`config.mk`:
```
export PLATFORM = ihp-sg13g2
export DESIGN_NAME = inv_beta_serial
export DESIGN_NICKNAME = d
export VERILOG_FILES = /design/src/rtl/swan_pkg.sv /design/src/rtl/inv_sbox.sv /design/src/rtl/inv_beta_serial.sv
export SDC_FILE = /design/constraint.sdc
export NUM_CORES = 1
export LEC_CHECK = 0
export BUFFER_PORTS_ARGS = -buffer_cell sg13g2_buf_2
export CORE_UTILIZATION = 45
export DETAILED_ROUTE_END_ITERATION = 12
export MAX_ROUTING_LAYER = Metal4
export PLACE_DENSITY = 0.69
export SLEW_MARGIN = 20
export SYNTH_ARGS = -nofsm -noshare
export SYNTH_HDL_FRONTEND = slang
export SYNTH_HIERARCHICAL = 1
export SYNTH_SLANG_ARGS = --single-unit
export TNS_END_PERCENT = 100
```
`constraint.sdc`:
```
create_clock -name clk -period 1.6 [get_ports clk]
set_clock_uncertainty 0.05 [all_clocks]
set_input_delay 0.4 -clock clk [delete_from_list [all_inputs] [get_ports clk]]
set_output_delay 0.4 -clock clk [all_outputs]
set_load 0.01 [all_outputs]
```
`src/rtl/swan_pkg.sv`:
```
// SWAN64 shared constants: S-box tables, half-block geometry, FSM states.
// Optional build macro used by the beta blocks: INV_BETA_DUAL_MODE_EN.
package swan_pkg;

  localparam int SIDE_SIZE = 32;
  localparam int SBOX_SIZE = 4;

  localparam logic [3:0] SBOX [16] = '{
    4'h1, 4'h2, 4'hC, 4'h5, 4'h7, 4'h8, 4'hA, 4'hF,
    4'h4, 4'hD, 4'hB, 4'hE, 4'h9, 4'h6, 4'h0, 4'h3
  };

  localparam logic [3:0] INV_SBOX [16] = '{
    4'hE, 4'h0, 4'h1, 4'hF, 4'h8, 4'h3, 4'hD, 4'h4,
    4'h5, 4'hC, 4'h6, 4'hA, 4'h2, 4'h9, 4'hB, 4'h7
  };

  typedef enum logic [1:0] {
    IDLE,
    BUSY,
    DONE
  } state_t;

endpackage

```
`src/rtl/inv_sbox.sv`:
```
// Combinational inverse SWAN S-box: one 4-bit column in, one out.
module inv_sbox
  import swan_pkg::*;
(
  input  logic [3:0] i_x,
  output logic [3:0] o_y
);

  assign o_y = INV_SBOX[i_x];

endmodule

```
`src/rtl/inv_beta_serial.sv`:
```
// Iterative inverse SWAN64 beta layer, COLS_PER_CYCLE columns per clock.
// Build with INV_BETA_DUAL_MODE_EN to add a fwd port selecting SBOX.
module inv_beta_serial #(
  parameter int BLOCK_SIZE     = 64,
  parameter int SIDE_SIZE      = BLOCK_SIZE / 2,
  parameter int SBOX_SIZE      = 4,
  parameter int COLS_PER_CYCLE = 2
) (
  input  logic                 clk,
  input  logic                 rst,
  input  logic                 in_valid,
  output logic                 in_ready,
  input  logic [0:SIDE_SIZE-1] in_data,
  output logic                 out_valid,
  input  logic                 out_ready,
  output logic [0:SIDE_SIZE-1] out_data
`ifdef INV_BETA_DUAL_MODE_EN
  ,
  input  logic                 fwd
`endif
);

  import swan_pkg::*;

  localparam int NCOL = SIDE_SIZE / SBOX_SIZE;
  localparam int C    = COLS_PER_CYCLE;
  localparam logic [2:0] STEP = 3'(C);
  localparam logic [2:0] LAST = 3'(NCOL - C);

  if (!(C == 1 || C == 2 || C == 4 || C == 8)) begin : g_bad_cols
    $error("COLS_PER_CYCLE must be 1, 2, 4 or 8");
  end

  state_t               r_state;
  state_t               w_state_nx;
  logic [0:SIDE_SIZE-1] r_work;
  logic [0:SIDE_SIZE-1] w_work_nx;
  logic [2:0]           r_cnt;
  logic [2:0]           w_cnt_nx;
  logic                 w_last;

  logic [2:0] w_idx [C];
  logic [3:0] w_col [C];
  logic [3:0] w_sub [C];
  logic [3:0] w_res [C];

`ifdef INV_BETA_DUAL_MODE_EN
  logic r_fwd;
  logic w_fwd_nx;
`endif

  assign w_last = (r_cnt == LAST);

  for (genvar g = 0; g < C; g++) begin : g_col
    assign w_idx[g] = r_cnt + 3'(g);
    assign w_col[g] = {
      r_work[5'(w_idx[g])],
      r_work[5'(w_idx[g]) + 5'd8],
      r_work[5'(w_idx[g]) + 5'd16],
      r_work[5'(w_idx[g]) + 5'd24]
    };

    inv_sbox u_inv_sbox (
      .i_x (w_col[g]),
      .o_y (w_sub[g])
    );

`ifdef INV_BETA_DUAL_MODE_EN
    assign w_res[g] = r_fwd ? SBOX[w_col[g]] : w_sub[g];
`else
    assign w_res[g] = w_sub[g];
`endif
  end

  always_comb begin
    w_state_nx = r_state;
    w_work_nx  = r_work;
    w_cnt_nx   = r_cnt;
    in_ready   = 1'b0;
    out_valid  = 1'b0;
`ifdef INV_BETA_DUAL_MODE_EN
    w_fwd_nx   = r_fwd;
`endif
    unique case (r_state)
      IDLE: begin
        in_ready = 1'b1;
        if (in_valid) begin
          w_work_nx  = in_data;
          w_cnt_nx   = '0;
          w_state_nx = BUSY;
`ifdef INV_BETA_DUAL_MODE_EN
          w_fwd_nx   = fwd;
`endif
        end
      end
      BUSY: begin
        for (int g = 0; g < C; g++) begin
          for (int r = 0; r < 4; r++) begin
            w_work_nx[5'(w_idx[g]) + 5'(8 * r)] = w_res[g][3-r];
          end
        end
        // Counter parks on the last group; it is cleared on the next accept.
        if (w_last) begin
          w_state_nx = DONE;
        end else begin
          w_cnt_nx = r_cnt + STEP;
        end
      end
      DONE: begin
        out_valid = 1'b1;
        if (out_ready) begin
          w_state_nx = IDLE;
        end
      end
      default: w_state_nx = IDLE;
    endcase
  end

  always_ff @(posedge clk) begin
    if (rst) begin
      r_state <= IDLE;
      r_work  <= '0;
      r_cnt   <= '0;
`ifdef INV_BETA_DUAL_MODE_EN
      r_fwd   <= 1'b0;
`endif
    end else begin
      r_state <= w_state_nx;
      r_work  <= w_work_nx;
      r_cnt   <= w_cnt_nx;
`ifdef INV_BETA_DUAL_MODE_EN
      r_fwd   <= w_fwd_nx;
`endif
    end
  end

  assign out_data = r_work;

endmodule

```
==> results of run 1 <==
layer usage:
layer / up-vias / global-route usage [%] / part of all wire (%)
Metal5: - / - / 0
Metal3: 100 / 12.8 / 43
Metal2: 1265 / 22.4 / 53
Metal4: 0 / 0.0708 / 4.5
Metal1: 1503 / - / -
Yosys cell counts (all sizes together):
cell and count:
nor2 7, xnor2 2, nand3b 32, mux4 8
buf 38, nor3 2, nand3 32, a21oi 6
inv 9, tiehi 1, a22oi 1, mux2 4
and2 2, a221oi 36, nand2b 37, nand4 32
nor2b 20, dfrbpq 36, nor4 3, o21ai 7
through the flow:
stage	TNS, ps	area (µm²)	worst slack [ps]	cells
3_5_place_dp	0	6090	61.6	449
4_1_cts	0	6250	46.4	462
2_1_floorplan	0	5270	84.9	350
5_1_grt	-48.6	6310	-11.7	467
6_report	0	6310	97.3	467
3_3_place_gp	0	6090	103	449
repair_timing:
item,CTS,global route
setup buffers,0,5
setup endpoints to repair,0,23
gates resized for setup,0,7
power breakdown:
part	total [mW]	switching, mW	internal, mW
Sequential	1.36	0.0467	1.31
Clock	0.438	0.225	0.214
Combinational	0.634	0.314	0.320
Total	2.43	0.586	1.85
logic make-up after synthesis:
logic type	Yosys count	synth area share [%]
buffers and inverters	47	9.44
AOI/OAI and AO/OA	50	13.0
and+or+nand+nor	167	34.2
other	1	0.145
muxes	12	7.52
xor gates and xnor gates	2	0.579
DFF	36	35.2
layout make-up:
type	instances	share of cell area [%]
clock buffer	9	2.07
clock inverter	4	0.345
inverter	9	0.863
multi-input combinational	231	44.3
sequential	36	28.0
tie	36	4.14
timing repair buffer	142	20.3
placed cells by master (no fill, tap or decap), types with 6 or more instances in the layout:
cell type  instances
o21ai_1            7
inv_1             10
tiehi             36
nand2b_1          37
a21oi_1            6
nor2b_2           14
nand3_1           32
buf_1             61
buf_2             74
mux4_1             8
nor2b_1            6
buf_4              9
dfrbpq_1          35
nand4_1           32
a221oi_1          36
buf_8              7
nand3b_1          32
nor2_1             6
worst max-delay path, stage by stage (launching register included):
cell and delay [ps]:
dfrbpq_1 190, buf_8 100, buf_1 140, mux4_1 230
nand2b_1 120, o21ai_1 60, xnor2_1 110, nor2b_1 200
nand3_1 130, nand3b_1 60
flip-flops by register name, summed over array words and instances (netlist names):
register and flops:
out_data 32, r_cnt 2, r_state 2
worst paths after layout:
check        slack, ps  cells past startpoint                         to                startpoint
max                100                      9   out_data[1]$_SDFFE_PP0P_     r_cnt[2]$_SDFFE_PP0P_
max reg2reg        100                      9   out_data[1]$_SDFFE_PP0P_     r_cnt[2]$_SDFFE_PP0P_
min reg2reg        350                      3   out_data[6]$_SDFFE_PP0P_  out_data[6]$_SDFFE_PP0P_
min                330                      3  out_data[31]$_SDFFE_PP0P_               in_data[31]
==> summary.txt, run 1 <==
Logic synthesis
  • Synthesized area per cell: between 15 and 20 µm²
  • Yosys warns: 5
  • Area contributors post-synth: dfrbpq_1, a221oi_1, nand3b_1, nand4_1, nand2b_1
  • Netlist Area Pre-Place: 5020 µm²
  • Post-synthesis cell type count: 26
  • Post-synthesis cell count: 315
  • Share of the synthesized area in the top cell type: a little over a third
  • Leading area contributor after synthesis: dfrbpq_1
  • Flip-flop and latch count after synthesis: 36
  • Sequential area share after synthesis: 35.2%

Placed design
  • Port bufs: around 70
  • Post-DP HPWL: 9820 µm
  • Routability cong.: 0.618

Power
  • P_leak: about 300 nW
  • Worst vdd rail ir drop: 3.22 mV
  • Pwr Total: 2.43 mW
  • PwrDens: approximately 390 nW/µm²

Global route
  • Total global routing overflow: 0
  • Total GRT Usage: between 10% and 20%
  • Pin count of the biggest net entering global routing: 9
  • First-pass GRT wire length: 19100 µm
  • Initial antenna violation count: 0
  • Vias in the first global route: about 2900

STA
  • Hold Violations, Final: 0
  • Relative slew slack: 91.7%
  • Tcrit/Tclk final: between 90 and 100%
  • Setup violations, final: 0
  • Number of max-slew violations in the final report: 0
  • Max-fanout violation count: 0
  • Slew @ Worst Pin: around 210 ps
  • Fin crit period: between 1500 and 2000 ps
  • Worst hold margin: between 300 and 400 ps
  • Fmax: 0.665 GHz

Route
  • Metal3 Routed Length: 5220 µm
  • Wirelength, routed: 12200 µm
  • Via density per instance: 6.14
  • DRC Markers: 0
  • Detailed-router iteration count before antenna repair: 4
  • Metal4 wire len: 551 µm
  • DRT iter0 DRCs: roughly 220
  • Per-cell routed wire length: 26.2 µm
  • Detailed-route via count: 2868
  • Routed Antenna Nets: 0
  • WL Metal2: about 6500 µm

Floorplanning
  • Die Area: 19800 µm²
  • FP Rows: 27
  • Tapcell count: 0
  • Core area: 10700 µm²
  • Die width: 141 µm
  • Die Y-Extent: ~140 µm
  • Initial Utilization: 46.8%
  • I/O pin cnt: 70

Layout
  • # diodes: 0
  • Share of cells above drive strength 1: 23.3%
  • Final core utilization: 58.8%
  • Layout area overhead: 25.7%
  • Multi-input gate area: 2790 µm²
  • Fill cells: 619
  • Storage cell area: 1770 µm²
  • Nets@finish: 501

Worst setup path
  • CP Launch Type: register
  • Req. time, crit path: 1660 ps
  • CP arrival: 1570 ps
  • Crit end category: register
  • Crit path kind: register to register
  • Worst-path fanout max: 8

Clock network
  • H-tree depth: 3
  • CTS Buf Count: 9
  • Clock transition at path regs: around 50 ps
  • CTS sink count: 36
  • CTS tree: built
  • Cts-stage hold buffer count: 0
  • Worst skew pair latency: approximately 230 ps
  • Clock buffer depth: 2
  • Root Driver: buf_4

Run status
  • Status: complete, no violations

Hold path
  • Worst min path class: input pin to register

Flow run
  • MaxCap Viol Count: 0
(Power assumes the default switching activity.)
==> inputs of run 2 (changes only) <==
Settings changed: CTS_BUF_LIST set to sg13g2_buf_16.
==> run 2 against run 1 <==
Against the previous run: die area stayed put; critical path depth is the same; power rose by 30%; combinational power grew 0.8%; critical endpoint is now out_data[19]$_SDFFE_PP0P_; first-iteration DRC count increased by 22%; flip-flop and latch count unchanged; global-route usage about the same; worst hold slack better by 9.5 ps.
==> summary.txt, run 2 (same netlist as run 1, synthesis figures left out) <==
Run status
  • Status: complete, no violations

Floorplanning
  • Die Area: 19800 µm² (unchanged)
  • Initial Utilization: 46.8% (unchanged)
  • Core area: 10700 µm² (unchanged)
  • I/O pin cnt: 70 (unchanged)
  • Die width: 141 µm (unchanged)
  • Die Y-Extent: 141 µm (unchanged)
  • FP Rows: 27 (unchanged)
  • Tapcell count: 0 (unchanged)

Global route
  • Pin count of the biggest net entering global routing: 9 (unchanged)
  • Vias in the first global route: 2889 (-0.45%)
  • Initial antenna violation count: 0 (unchanged)
  • Total global routing overflow: 0 (unchanged)
  • Total GRT Usage: 11.9% (+0.036 points)
  • First-pass GRT wire length: 19200 µm (+0.72%)

Placed design
  • Routability cong.: 0.618 (unchanged)
  • Placed Cells: 449 (unchanged)
  • Post-DP HPWL: 9820 µm (unchanged)
  • Pre-CTS setup slack: 61.6 ps (unchanged)
  • Port bufs: 69 (unchanged)

Clock network
  • H-tree depth: 3 (unchanged)
  • Root Driver: buf_16
  • Clock transition at path regs: 20 ps (-30 ps)
  • Clock buffer depth: 2 (unchanged)
  • CTS tree: built
  • CTS sink count: 36 (unchanged)
  • CTS Buf Count: 9 (unchanged)
  • Worst skew pair latency: 160 ps (-70 ps)
  • Cts-stage hold buffer count: 0 (unchanged)

Worst setup path
  • Worst R2R Setup Slack: 100 ps (about the same)
  • Worst-path fanout max: 7 (-1)
  • Crit Reg-Reg Startpoint: r_cnt[1]$_SDFFE_PP0P_
  • CP most frequent cell: nor2b_2
  • Slowest-stage cell, CP: mux4_1
  • Crit path kind: register to register
  • Crit path launch: r_cnt[1]$_SDFFE_PP0P_
  • R2R depth: 9 (unchanged)
  • RR Endpoint: out_data[19]$_SDFFE_PP0P_
  • Worst path cell trace: buf_8 -> mux4_1 -> buf_1 -> nor2b_2 -> a21oi_1 -> o21ai_1 -> nor2b_2 -> nand3_1 -> nand3b_1
  • CP arrival: 1490 ps (-80 ps)
  • CP peak stage delay: 260 ps (+30 ps)
  • Req. time, crit path: 1590 ps (-70 ps)
  • Crit end category: register
  • Worst Setup EP: out_data[19]$_SDFFE_PP0P_
  • CP Launch Type: register

Layout
  • Nets@finish: 501 (unchanged)
  • # diodes: 0 (unchanged)
  • Share of cells above drive strength 1: 23.3% (unchanged)
  • Layout area overhead: 31.2%
  • Final core utilization: 61.4% (+2.6 points)
  • Most frequent cells in the layout: buf_2, buf_1, nand2b_1
  • Commonest non-fill, non-tap cell in the layout: buf_2
  • Max reg flops: 32 (unchanged)
  • Finished Layout Cells: 467 (unchanged)

STA
  • Slew @ Worst Pin: 213 ps (+3.65 ps)
  • Relative slew slack: 91.5% (-0.15 points)
  • Fin crit period: 1500 ps (-1.57 ps)
  • Number of max-slew violations in the final report: 0 (unchanged)
  • RSZ-0062 raised after global routing: yes
  • Final worst slack: 98.9 ps (+1.57 ps)
  • Worst hold margin: 339 ps (+9.53 ps)
  • Tcrit/Tclk final: 93.8% (-0.098 points)
  • Setup violations, final: 0 (unchanged)
  • Fmax: 0.666 GHz (+0.10%)
  • Hold Violations, Final: 0 (unchanged)
  • Max-fanout violation count: 0 (unchanged)

Hold path
  • WHS Path Cells: 3 (unchanged)
  • Worst min path class: register to register

Route
  • DRT iter0 DRCs: 262 (+22%)
  • Routed Antenna Nets: 0 (unchanged)
  • Detailed-router iteration count before antenna repair: 4 (unchanged)
  • WL Metal2: 6610 µm (+2.0%)
  • Metal3 Routed Length: 5290 µm (+1.4%)
  • Via density per instance: 6.27 (+2.1%)
  • Wirelength, routed: 12400 µm (+1.3%)
  • Uppermost layer routed: Metal4
  • Metal4 wire len: 503 µm (-8.7%)
  • Detailed-route via count: 2929 (+2.1%)
  • Per-cell routed wire length: 26.6 µm (+1.3%)
  • DRC Markers: 0 (unchanged)

Power
  • PwrDens: 478 nW/µm² (+24%)
  • Worst vdd rail ir drop: 4.18 mV (+30%)
  • P_leak: 298 nW (-2.2%)

Flow run
  • MaxCap Viol Count: 0 (unchanged)
-- run 2: cell types whose count changed in the layout (fill, tap and decap cells not counted) --
cell,previous run,this run
buf_16,0,9
buf_4,9,0
buf_1,61,60
buf_2,74,75
dfrbpq_1,35,36
dfrbpq_2,1,0
-- run 2: worst min-delay path by stage --
stage | start | end | slack [ps]
after floorplan | r_state[1]$_SDFFE_PP0P_ | r_state[0]$_SDFFE_PP0P_ | 290
after global placement | out_data[6]$_SDFFE_PP0P_ | out_data[6]$_SDFFE_PP0P_ | 330
after detailed placement | out_data[6]$_SDFFE_PP0P_ | out_data[6]$_SDFFE_PP0P_ | 340
after CTS | out_data[6]$_SDFFE_PP0P_ | out_data[6]$_SDFFE_PP0P_ | 340
after global routing | out_data[28]$_SDFFE_PP0P_ | out_data[28]$_SDFFE_PP0P_ | 360
final | out_data[5]$_SDFFE_PP0P_ | out_data[5]$_SDFFE_PP0P_ | 340
-- run 2: worst max-delay path: cells and delay by family (launching register included) --
family	cells	cell delay [ps]
simple gates	4	430
mux	1	260
flops	1	230
buf+inv	2	210
compound gates	2	200
-- run 2: cell type report --
cell class                      instances  area (µm²)
Multi-Input combinational cell        231        2790
Timing Repair Buffer                  142        1280
Tie cell                               36         261
Clock buffer                            9         408
Clock inverter                          4        21.8
Sequential cell                        36        1760
Inverter                                9        54.4
Fill cell                             588        4140
-- run 2: stage by stage --
step | total power [mW] | area, µm² | TNS [ps]
final | 3.15 | 6580 | 0
after global placement | 1.96 | 6090 | 0
after floorplan | 1.79 | 5270 | 0
after detailed placement | 1.97 | 6090 | 0
after global routing | 3.27 | 6580 | -33.5
after CTS | 3.13 | 6520 | 0
-- run 2: layer usage --
metal | up-vias | global-route usage (%)
Metal1 | 1505 | -
Metal2 | 1326 | 22.6
Metal3 | 98 | 12.8
Metal4 | 0 | 0
Metal5 | - | -
-- run 2: power breakdown --
group / switching (mW) / internal, mW
clock: 0.321 / 0.823
combinational: 0.319 / 0.320
sequential: 0.0471 / 1.32
total: 0.687 / 2.46
-- run 2: timing repair --
action,CTS,global route
endpoints found under the setup margin,0,19
resized for setup,0,7
setup buffers,0,5
